### src/rtl/mult_sequencer.sv
// mult_sequencer
//   Two-requester, single-engine shift-add multiplier. A round-robin arbiter
//   accepts one operand pair at a time. The pair is multiplied over WIDTH
//   shift-add steps, and the product is held until the consumer takes it.
//
//   State table
//     state | meaning
//     IDLE  | waiting for a request; ready is driven to the granted requester
//     RUN   | WIDTH shift-add steps, then one edge latching the product
//     DONE  | result presented; held until res_ready
//
// Ports
//   clk, rst_n                 clock, async active-low reset
//   reqN_valid/ready/a/b       requester N operand handshake (N = 0, 1)
//   res_valid/ready            result handshake
//   res_id                     owner of the presented result
//   res_lo/res_hi              product low/high halves
//   busy                       state is not IDLE
module mult_sequencer #(
  parameter int WIDTH = 16
) (
  input  logic             clk,
  input  logic             rst_n,
  input  logic             req0_valid,
  output logic             req0_ready,
  input  logic [WIDTH-1:0] req0_a,
  input  logic [WIDTH-1:0] req0_b,
  input  logic             req1_valid,
  output logic             req1_ready,
  input  logic [WIDTH-1:0] req1_a,
  input  logic [WIDTH-1:0] req1_b,
  output logic             res_valid,
  input  logic             res_ready,
  output logic             res_id,
  output logic [WIDTH-1:0] res_lo,
  output logic [WIDTH-1:0] res_hi,
  output logic             busy
);

  localparam int CW = $clog2(WIDTH + 1);

  typedef enum logic [1:0] {
    IDLE = 2'd0,
    RUN  = 2'd1,
    DONE = 2'd2
  } state_e;

  state_e             state_q, state_d;
  logic               ptr_q, ptr_d;
  logic               owner_q, owner_d;
  logic [2*WIDTH-1:0] mcand_q, mcand_d;
  logic [WIDTH-1:0]   mplier_q, mplier_d;
  logic [2*WIDTH-1:0] acc_q, acc_d;
  logic [CW-1:0]      cnt_q, cnt_d;
  logic               res_id_q, res_id_d;
  logic [WIDTH-1:0]   res_lo_q, res_lo_d;
  logic [WIDTH-1:0]   res_hi_q, res_hi_d;
  logic               grant1;

  // Requester 1 wins when it is alone or when both ask and the pointer names it.
  assign grant1 = req1_valid && (!req0_valid || ptr_q);

  always_ff @(posedge clk or negedge rst_n) begin
    if (!rst_n) begin
      state_q  <= IDLE;
      ptr_q    <= 1'b0;
      owner_q  <= 1'b0;
      mcand_q  <= '0;
      mplier_q <= '0;
      acc_q    <= '0;
      cnt_q    <= '0;
      res_id_q <= 1'b0;
      res_lo_q <= '0;
      res_hi_q <= '0;
    end else begin
      state_q  <= state_d;
      ptr_q    <= ptr_d;
      owner_q  <= owner_d;
      mcand_q  <= mcand_d;
      mplier_q <= mplier_d;
      acc_q    <= acc_d;
      cnt_q    <= cnt_d;
      res_id_q <= res_id_d;
      res_lo_q <= res_lo_d;
      res_hi_q <= res_hi_d;
    end
  end

  always_comb begin
    state_d    = state_q;
    ptr_d      = ptr_q;
    owner_d    = owner_q;
    mcand_d    = mcand_q;
    mplier_d   = mplier_q;
    acc_d      = acc_q;
    cnt_d      = cnt_q;
    res_id_d   = res_id_q;
    res_lo_d   = res_lo_q;
    res_hi_d   = res_hi_q;
    req0_ready = 1'b0;
    req1_ready = 1'b0;

    case (state_q)
      IDLE: begin
        req0_ready = req0_valid && !grant1;
        req1_ready = grant1;
        if (req0_valid || req1_valid) begin
          mcand_d  = {{WIDTH{1'b0}}, (grant1 ? req1_a : req0_a)};
          mplier_d = grant1 ? req1_b : req0_b;
          acc_d    = '0;
          cnt_d    = '0;
          owner_d  = grant1;
          ptr_d    = !grant1;
          state_d  = RUN;
        end
      end

      RUN: begin
        // After WIDTH steps the counter reaches WIDTH. That final RUN edge
        // copies the finished product into the result registers.
        if (cnt_q == CW'(WIDTH)) begin
          res_lo_d = acc_q[WIDTH-1:0];
          res_hi_d = acc_q[2*WIDTH-1:WIDTH];
          res_id_d = owner_q;
          state_d  = DONE;
        end else begin
          if (mplier_q[0]) begin
            acc_d = acc_q + mcand_q;
          end
          mcand_d  = mcand_q << 1;
          mplier_d = mplier_q >> 1;
          cnt_d    = cnt_q + CW'(1);
        end
      end

      DONE: begin
        if (res_ready) begin
          state_d = IDLE;
        end
      end

      default: begin
        state_d = IDLE;
      end
    endcase
  end

  assign res_valid = (state_q == DONE);
  assign busy      = (state_q != IDLE);
  assign res_id    = res_id_q;
  assign res_lo    = res_lo_q;
  assign res_hi    = res_hi_q;

endmodule
### config.mk
export PLATFORM = asap7
export DESIGN_NAME = mult_sequencer
export DESIGN_NICKNAME = d
export VERILOG_FILES = /design/src/rtl/mult_sequencer.sv
export SDC_FILE = /design/constraint.sdc
export NUM_CORES = 1
export LEC_CHECK = 0
export ABC_AREA = 1
export BUFFER_PORTS_ARGS = -buffer_cell BUFx3_ASAP7_75t_R
export CAP_MARGIN = 20
export CORE_MARGIN = 0.75
export CORE_UTILIZATION = 60
export CORNER = TC
export CTS_CLUSTER_SIZE = 8
export DETAILED_ROUTE_END_ITERATION = 7
export PLACE_DENSITY = 0.79
export SLEW_MARGIN = 20
export SYNTH_ARGS = -nofsm -noshare
export SYNTH_HDL_FRONTEND = slang
export SYNTH_SLANG_ARGS = --single-unit
### constraint.sdc
# times in ps, capacitances in fF
create_clock -name clk -period 375 [get_ports clk]
set_input_delay 56.25 -clock clk [delete_from_list [all_inputs] [get_ports clk]]
set_output_delay 56.25 -clock clk [all_outputs]
set_load 5 [all_outputs]
==> results.md, run 1 <==
- Status: finished clean
- Class of the worst hold path: in -> async
- All-layer global routing usage: 0.125
- Hold Vio Cnt, Final: 0
- CP Class: reg -> out
- CTS tree: done
- Row cnt: 55
- Worst endpoint required time: 319 ps
- VDD IR max: 6760 uV
- First-pass GRT wire length: 4250 um
- Layout area overhead: 15.2%
- Share of cells above drive strength 1: 0.272
- Max Fclk: 2790 MHz
- CTS resizes: 0
- CP max-delay cell: DFFASRHQNx1
- Post-route cell area: 154 um^2
- CTS max path bufs: 2
- # diodes: 0
- Most common cell after layout, fill and taps aside: INVx1
- First drt pass iteration count: 3
- Cell area after synthesis: 133 um^2
- Synth warnings: 1
- R2R Path Start: mcand_q[0]$_DFFE_PN0P_
- Post-synthesis cell type count: 38
- Setup TNS: 0 ps
- FF-to-FF path depth: 9
- Slew @ Worst Pin: 109 ps
- Total CTS buffers: 17
- Area contributors post-synth: DFFASRHQNx1, OAI21x1, NAND2x1
- Die Y: 16.4 um
- Die area: 269 um^2
- Layout Skew: 6.01 ps
- Via-per-instance ratio: 6.82
- Synthesized flop and latch total: 122
- Crit-path cells: NAND2x2 > AO21x1 > BUFx3 > NOR2x1 > BUFx3
- Vias: 9328
- CP Capture Type: output pin
- R2R Setup Slk: 28 ps
- Crit Path Max Fanout: 17
- Final count of pins violating max slew: 0
- Fin nets: 1314
- Latest clock arrival within the worst-skew pair: 85 ps
- Setup violators final: 0
- Fin Hold WS: 7.94 ps
- Number of global-route vias before repair: 8688
- Synth async-reset ratio: 1.00
- Worst path max stage delay: 78 ps
- Leading area contributor after synthesis: DFFASRHQNx1
- Most frequent cells in the layout: INVx1, BUFx3, DFFASRHQNx1, TIEHIx1, NAND2x1
- Initial Utilization: 0.603
- Worst path most repeated cell: BUFx3
- Clock-pin slew on the worst setup and hold paths: 15 ps
- Hpwl dp: 2110 um
- Mapped Avg Cell Area: 0.130 um^2
- Gr ovfl total: 0
- Reported max-cap violation count: 0
- Worst reg2reg endpoint: acc_q[16]$_DFFE_PN0P_
- WL M4: 271 um
- Slew margin rel.: 0.658
- CP Launch Type: flip-flop
- Post-route setup slack: 17.1 ps
- M2 WL: 1030 um
- Leak pwr: 109 nW
- Die Width: 16.4 um
- Worst EP arrival: 302 ps
- Tmin final: 358 ps
- GPL Wtd Cong: 0.573
- Placed Area: 148 um^2
- Mapped Cells: 1025
- Port buffer count: 105
- Routed len/inst: 1.93 um
- Antenna Nets Post-Route: 0
- Pre-CTS WS: 32.6 ps
- M3 routed WL: 1290 um
- Clk Tree Root Cell: BUFx4
- # H-tree levels: 4
- Core Region: 221 um^2
- I/O pin count: 106
- Final period utilization: 0.954
- DRC: 0
- 1st-iter DRT viols: 155
- Clk sink count: 122
- Most used DFF post-synth: DFFASRHQNx1
- Pwr Density: 22700 mW/mm^2
- Total wire length: 2640 um
- Largest net degree at the start of global routing: 47
- Synth top area share: 0.347
- Sequential share of the synthesized area: 0.347
- RSZ-0062 raised after global routing: no
==> registers in the layout (all words and copies together), names as in the netlist <==
name	cells
acc_q	32
mcand_q	32
mplier_q	16
res_hi	16
res_lo	16
cnt_q	5
state_q	2
owner_q	1
ptr_q	1
res_id	1
==> Yosys cell counts (3+ instances only) <==
| cell | instances |
|---|---|
| NAND2x2 | 8 |
| AOI221x1 | 18 |
| OAI22x1 | 15 |
| XOR2x2 | 23 |
| XNOR2x2 | 25 |
| BUFx6f | 12 |
| INVx1 | 163 |
| AND2x2 | 28 |
| OAI21x1 | 96 |
| NAND2x1 | 112 |
| AO22x2 | 14 |
| OA21x2 | 17 |
| NOR2x2 | 14 |
| OR3x1 | 3 |
| AO21x1 | 59 |
| AOI22x1 | 9 |
| OA211x2 | 18 |
| INVx2 | 10 |
| OR2x2 | 12 |
| BUFx2 | 18 |
| BUFx3 | 22 |
| AND3x1 | 32 |
| AO32x1 | 7 |
| BUFx4f | 3 |
| AOI21x1 | 54 |
| DFFASRHQNx1 | 122 |
| NOR2x1 | 100 |
==> layout make-up <==
type | instances | area (um^2)
tap | 110 | 3.21
fill | 1199 | 67.7
clock buffer | 21 | 4.13
clock inverter | 11 | 1.04
inverter | 174 | 7.83
timing repair buffer | 135 | 12.0
tie | 122 | 5.34
sequential | 122 | 46.2
multi-input combinational | 672 | 73.9
==> how the worst max path moves through the flow <==
stage                                start               endpoint  slack [ps]
floorplan           mcand_q[0]$_DFFE_PN0P_  acc_q[24]$_DFFE_PN0P_          57
global placement    mcand_q[0]$_DFFE_PN0P_  acc_q[24]$_DFFE_PN0P_          40
detailed placement  mcand_q[0]$_DFFE_PN0P_  acc_q[20]$_DFFE_PN0P_          33
CTS                 state_q[0]$_DFFE_PN0P_             req0_ready          13
global route        state_q[0]$_DFFE_PN0P_             req0_ready           4
finish              state_q[0]$_DFFE_PN0P_             req0_ready          17
==> power by group <==
part	switching (mW)	internal (mW)
clock network	0.178	0.241
logic	1.33	0.871
registers	0.235	0.632
total	1.74	1.74
==> logic make-up after synthesis <==
logic type | after synthesis | synth area share
AO/OA/AOI/OAI | 310 | 0.277
other | 1 | 0.000328
buffers and inverters | 230 | 0.0993
adder cells (fa/ha/maj) | 2 | 0.00251
AND/OR/NAND/NOR | 312 | 0.217
XOR/XNOR | 48 | 0.0577
flip-flops | 122 | 0.347
==> what timing repair did <==
| action | in CTS | in global routing |
|---|---|---|
| hold endpoints to repair | 32 | 0 |
| setup buffers | 0 | 0 |
| hold buffers | 4 | 0 |
==> layer usage <==
| layer | up-vias | track usage | part of all wire |
|---|---|---|---|
| M6 | 0 | 0 | 0 |
| M5 | 0 | 0.0239 | 0.018 |
| M3 | 518 | 0.249 | 0.49 |
| M7 | - | 0 | 0 |
| M1 | 3628 | - | - |
| M2 | 5121 | 0.312 | 0.39 |
| M4 | 61 | 0.0255 | 0.10 |
==> per-stage QoR <==
stage	cells	power, mW	util
3_3_place_gp	1331	3.04	0.670
6_report	1367	3.49	0.694
3_5_place_dp	1331	3.06	0.670
5_1_grt	1367	3.62	0.694
2_1_floorplan	1146	2.82	-
4_1_cts	1367	3.48	0.694
==> critical path, delay by kind of cell, from the launching register on <==
kind	cells	cell delay, ps
buffers and inverters	2	66
DFF	1	78
AOI/OAI and AO/OA	1	26
and+or+nand+nor	2	45
Power figures use the tool's default switching activity.
==> run 2, diff against run 1 <==
MAX_ROUTING_LAYER = M5   (was default)
==> run 2 against run 1 <==
Effect of this change: power fell by 0.42%; largest power group unchanged; cell count barely moved; critical endpoint unchanged; wire length barely moved; flip-flop and latch count did not move; worst hold slack got worse by 2.4 ps; global-route usage rose by 3.7 points; non-clock buffer count fell by 1.
==> results.md, run 2 (same netlist as run 1, synthesis figures left out) <==
- Status: finished clean (unchanged)
- Number of global-route vias before repair: 8744 (was 8688)
- Gr ovfl total: 0 (unchanged)
- Hold Vio Cnt, Final: 0 (unchanged)
- Setup violators final: 0 (unchanged)
- Final period utilization: 0.967 (was 0.954)
- Class of the worst hold path: in -> reg (was in -> async)
- Tmin final: 363 ps (was 358 ps)
- FF-to-FF path depth: 10 (was 9)
- M3 Resource Use GR: 0.244 (was 0.249)
- Gr busiest metal: M2 (unchanged)
- CTS tree: done (unchanged)
- RSZ-0062 raised after global routing: no (unchanged)
- CTS max path bufs: 2 (unchanged)
- CTS resizes: 0 (unchanged)
- Largest net degree at the start of global routing: 43 (was 47)
- CP Capture Type: output pin (unchanged)
- Post-CTS setup buffer count: 0 (unchanged)
- All-layer global routing usage: 0.161 (was 0.125)
- Largest regs: acc_q: 32 flops, mcand_q: 32 flops (unchanged)
- Total CTS buffers: 17 (unchanged)
- M4 Resource Use GR: 0.0212 (was 0.0255)
- Core Region: 221 um^2 (unchanged)
- Fin Hold WS: 5.52 ps (was 7.94 ps)
- Initial Utilization: 0.603 (unchanged)
- Layout area overhead: 14.9% (was 15.2%)
- Hpwl dp: 2120 um (was 2110 um)
- CP Launch Type: flip-flop (unchanged)
- First drt pass iteration count: 4 (was 3)
- Latest clock arrival within the worst-skew pair: 88 ps (was 85 ps)
- VDD IR max: 6500 uV (was 6760 uV)
- Antenna Nets Post-Route: 0 (unchanged)
- DRC: 0 (unchanged)
- Clock-pin slew on the worst setup and hold paths: 17 ps (was 15 ps)
- Routed len/inst: 1.93 um (about the same)
- Final count of pins violating max slew: 0 (unchanged)
- Die Y: 16.4 um (unchanged)
- First-pass GRT wire length: 4220 um (was 4250 um)
- I/O pin count: 106 (unchanged)
- Port buffer count: 105 (unchanged)
- Crit Path Max Fanout: 17 (unchanged)
- Max Fclk: 2760 MHz (was 2790 MHz)
- Layout Skew: 9.90 ps (was 6.01 ps)
- Row cnt: 55 (unchanged)
- Worst EP arrival: 306 ps (was 302 ps)
- Fin nets: 1313 (was 1314)
- Die area: 269 um^2 (unchanged)
- Hold Path Stages: 3
- Slew margin rel.: 0.577 (was 0.658)
- Worst endpoint required time: 319 ps (about the same)
- Pwr Density: 22600 mW/mm^2 (was 22700 mW/mm^2)
- GR Util M2: 0.317 (was 0.312)
- Clk Tree Root Cell: BUFx4 (unchanged)
- Most common cell after layout, fill and taps aside: INVx1 (unchanged)
- Most frequent cells in the layout: INVx1, BUFx3, DFFASRHQNx1, TIEHIx1, NAND2x1 (unchanged)
- Leak pwr: 108 nW (was 109 nW)
- Setup TNS: 0 ps (unchanged)
- Clk sink count: 122 (unchanged)
- Total wire length: 2640 um (about the same)
- Final total power: 3.47 mW (was 3.49 mW)
- Slew @ Worst Pin: 135 ps (was 109 ps)
- # diodes: 0 (unchanged)
- Die Width: 16.4 um (unchanged)
- Vias: 9390 (was 9328)
- CP Class: reg -> out (unchanged)
- # H-tree levels: 4 (unchanged)
- Via-per-instance ratio: 6.87 (was 6.82)
- Share of cells above drive strength 1: 0.271 (was 0.272)
- Reported max-cap violation count: 0 (unchanged)
- GPL Wtd Cong: 0.633 (was 0.573)
- 1st-iter DRT viols: 162 (was 155)
## run 2: cell count changes in the layout (fill, tap and decap cells not counted)
cell,delta
INVx6,-1
BUFx10,-1
BUFx8,-1
INVx4,+1
INVx5,+1
## run 2: path summary, 6_finish.rpt
kind / start / to / slack, ps
min in group asynchronous: rst_n / res_hi[2]$_DFFE_PN0P_ / 13
min: req0_b[15] / mplier_q[15]$_DFFE_PN0P_ / 6
max: state_q[0]$_DFFE_PN0P_ / req0_ready / 12
min reg2reg: ptr_q$_DFFE_PN0P_ / ptr_q$_DFFE_PN0P_ / 61
max reg2reg: mcand_q[0]$_DFFE_PN0P_ / acc_q[20]$_DFFE_PN0P_ / 21
max in group asynchronous: rst_n / res_lo[7]$_DFFE_PN0P_ / 242
## run 2: area by class of cell
class                      instances  area, um^2
multi-input combinational        672        73.9
clock inverter                    12        1.11
fill                            1213        68.0
inverter                         174        7.83
tap                              110        3.21
tie                              122        5.34
timing repair buffer             134        11.9
sequential                       122        46.2
clock buffer                      20        3.82
## run 2: critical path, stage by stage, from the launching register on
cell         delay (ps)
DFFASRHQNx1          78
NAND2x2              27
AO21x1               26
BUFx3                38
NOR2x1               19
BUFx3                27
## run 2: layer usage
metal	vias up	wire length, um
M1	3626	-
M2	5158	1050
M3	547	1290
M4	59	255
M5	0	49
M6	0	0
M7	-	0
## run 2: timing repair
action	CTS	global route
hold buffers	2	1
endpoints found under the hold margin	41	3
setup endpoints to repair	0	0
## run 2: where the power goes
| part | internal, mW | switching, mW |
|---|---|---|
| Sequential | 0.632 | 0.235 |
| Clock | 0.225 | 0.179 |
| Combinational | 0.871 | 1.33 |
| Total | 1.73 | 1.74 |
## run 2: stage by stage
stage / utilization / worst slack [ps] / instance area (um^2) / cells
2_1_floorplan: - / 57.3 / 139 / 1146
3_3_place_gp: 0.670 / 40.0 / 148 / 1331
3_5_place_dp: 0.670 / 27.1 / 148 / 1331
4_1_cts: 0.693 / 14.7 / 153 / 1365
5_1_grt: 0.693 / 0.00175 / 153 / 1366
6_report: 0.693 / 12.4 / 153 / 1366
==> run 3, diff against run 2 <==
SETUP_SLACK_MARGIN = 40.0   (was default)
==> run 3 against run 2 <==
Effect of this change: cell count grew 1.4%; sequential power shrank 1%; clock power about the same; clock-buffer cell count did not move; critical path depth unchanged; combinational power grew 3%; largest power group unchanged; register-to-register slack gained 25 ps; setup slack improved by 30 ps; die area is the same; highest routed layer unchanged; design area is 1.2% higher.
==> results.md, run 3 (same netlist as run 1, synthesis figures left out) <==
- Row cnt: 55 (unchanged)
- Antenna Nets Post-Route: 0 (unchanged)
- Clk sink count: 122 (unchanged)
- Fin Hold WS: 5.43 ps (was 5.52 ps)
- Min-delay src: req0_b[15] (unchanged)
- CP Class: reg -> out (unchanged)
- Hold Path Stages: 3 (unchanged)
- M4 Resource Use GR: 0.0212 (unchanged)
- Port buffer count: 105 (unchanged)
- Leak pwr: 111 nW (was 108 nW)
- Start point of the critical path: ptr_q$_DFFE_PN0P_ (was state_q[0]$_DFFE_PN0P_)
- Gr busiest metal: M2 (unchanged)
- CTS max path bufs: 2 (unchanged)
- Initial Utilization: 0.603 (unchanged)
- Hold path endpoint: mplier_q[15]$_DFFE_PN0P_ (unchanged)
- CP max-delay cell: DFFASRHQNx1 (unchanged)
- Pwr Density: 22700 mW/mm^2 (was 22600 mW/mm^2)
- First drt pass iteration count: 2 (was 4)
- Setup violators final: 0 (unchanged)
- Largest net degree at the start of global routing: 43 (unchanged)
- Share of cells above drive strength 1: 0.285 (was 0.271)
- DRC: 0 (unchanged)
- CP Capture Type: output pin (unchanged)
- Worst endpoint required time: 319 ps (about the same)
- FF-to-FF path depth: 8 (was 10)
- Core Region: 221 um^2 (unchanged)
- Latest clock arrival within the worst-skew pair: 88 ps (about the same)
- Crit Path Max Fanout: 12 (was 17)
- Hold Vio Cnt, Final: 0 (unchanged)
- Tmin final: 333 ps (was 363 ps)
- CP Launch Type: flip-flop (unchanged)
- Class of the worst hold path: in -> reg (unchanged)
- Total CTS buffers: 17 (unchanged)
- Final count of pins violating max slew: 0 (unchanged)
- GPL Wtd Cong: 0.633 (unchanged)
- Routed len/inst: 1.92 um (was 1.93 um)
- Die Y: 16.4 um (unchanged)
- I/O pin count: 106 (unchanged)
- Die Width: 16.4 um (unchanged)
- Final total power: 3.52 mW (was 3.47 mW)
- Layout area overhead: 16.3% (was 14.9%)
- Clk Tree Root Cell: BUFx4 (unchanged)
- Status: finished clean (unchanged)
- Final period utilization: 0.887 (was 0.967)
- Number of global-route vias before repair: 8772 (was 8744)
- All-layer global routing usage: 0.161 (about the same)
- Gr ovfl total: 0 (unchanged)
- Most frequent cells in the layout: INVx1, BUFx3, DFFASRHQNx1, TIEHIx1, NAND2x1 (unchanged)
- First-pass GRT wire length: 4230 um (was 4220 um)
- Hpwl dp: 2120 um (unchanged)
- CTS tree: done (unchanged)
- # diodes: 0 (unchanged)
- Slew @ Worst Pin: 134 ps (was 135 ps)
- Clock-pin slew on the worst setup and hold paths: 16 ps (was 17 ps)
- RSZ-0062 raised after global routing: yes (was no)
- Via-per-instance ratio: 6.82 (was 6.87)
- M3 Resource Use GR: 0.244 (about the same)
- Max Fclk: 3010 MHz (was 2760 MHz)
- Vias: 9446 (was 9390)
- Slew margin rel.: 0.582 (was 0.577)
- Total wire length: 2660 um (was 2640 um)
- Crit-path cells: NAND2x1 > AND2x2 > INVx3 > NOR2x1 > BUFx3 (was NAND2x2 > AO21x1 > BUFx3 > NOR2x1 > BUFx3)
- R2R Setup Slk: 47 ps (was 21 ps)
- Layout Skew: 10.3 ps (was 9.90 ps)
- VDD IR max: 6590 uV (was 6500 uV)
- 1st-iter DRT viols: 172 (was 162)
- Fill cell count: 1203 (was 1213)
- # H-tree levels: 4 (unchanged)
- Worst EP arrival: 276 ps (was 306 ps)
- GR Util M2: 0.317 (about the same)
- Most common cell after layout, fill and taps aside: INVx1 (unchanged)
- R2R Path Start: state_q[0]$_DFFE_PN0P_ (was mcand_q[0]$_DFFE_PN0P_)
- Worst reg2reg endpoint: acc_q[31]$_DFFE_PN0P_ (was acc_q[20]$_DFFE_PN0P_)
- Fin nets: 1332 (was 1313)
- Setup TNS: 0 ps (unchanged)
- Worst path max stage delay: 64 ps (was 78 ps)
- Die area: 269 um^2 (unchanged)
- Largest regs: acc_q: 32 flops, mcand_q: 32 flops (unchanged)
- Reported max-cap violation count: 0 (unchanged)
## run 3: cell types whose count changed in the layout (fill, tap and decap cells not counted), sizes merged
cell | before | now
BUF | 154 | 173
## run 3: per-stage QoR
step	cell area, um^2	setup slack (ps)	std cells	utilization
floorplan	139	57.3	1146	-
global placement	148	40.0	1331	0.670
detailed placement	148	27.1	1331	0.670
CTS	154	34.2	1369	0.695
global route	155	34.0	1385	0.701
finish	155	42.5	1385	0.701
## run 3: how the worst max path moves through the flow
stage	end	slack (ps)	depth (start not counted)
floorplan	acc_q[24]$_DFFE_PN0P_	57	9
global placement	acc_q[24]$_DFFE_PN0P_	40	9
detailed placement	acc_q[20]$_DFFE_PN0P_	27	10
CTS	req0_ready	34	5
global route	req1_ready	34	5
finish	req1_ready	42	5
## run 3: power by group
| part | internal, mW | switching, mW |
|---|---|---|
| Clock | 0.225 | 0.179 |
| Sequential | 0.632 | 0.222 |
| Combinational | 0.902 | 1.36 |
| Total | 1.76 | 1.76 |
## run 3: what timing repair did
action | in CTS | in global routing
setup endpoints to repair | 15 | 30
setup buffers | 4 | 15
gates resized for setup | 6 | 6
endpoints found under the hold margin | 41 | 3
hold buffers | 2 | 1
pin swaps | 3 | 7
## run 3: cell type report
| class | count | area (um^2) | share of cell area |
|---|---|---|---|
| Multi-Input combinational cell | 672 | 73.9 | 0.476 |
| Clock buffer | 20 | 3.82 | 0.0246 |
| Tie cell | 122 | 5.34 | 0.0344 |
| Inverter | 174 | 7.89 | 0.0508 |
| Timing Repair Buffer | 153 | 13.7 | 0.0882 |
| Sequential cell | 122 | 46.2 | 0.298 |
| Clock inverter | 12 | 1.11 | 0.00714 |
| Tap cell | 110 | 3.21 | 0.0207 |
## run 3: metal layers
metal  wire length [um]  part of all wire
M7                    0                 0
M6                    0                 0
M5                   48             0.018
M4                  258             0.097
M3                 1300              0.49
M2                 1050              0.40
## run 3: critical path, delay by kind of cell, from the launching register on
family	cells	cell delay [ps]
AND/OR/NAND/NOR	3	73
flip-flops	1	64
buffers and inverters	2	48
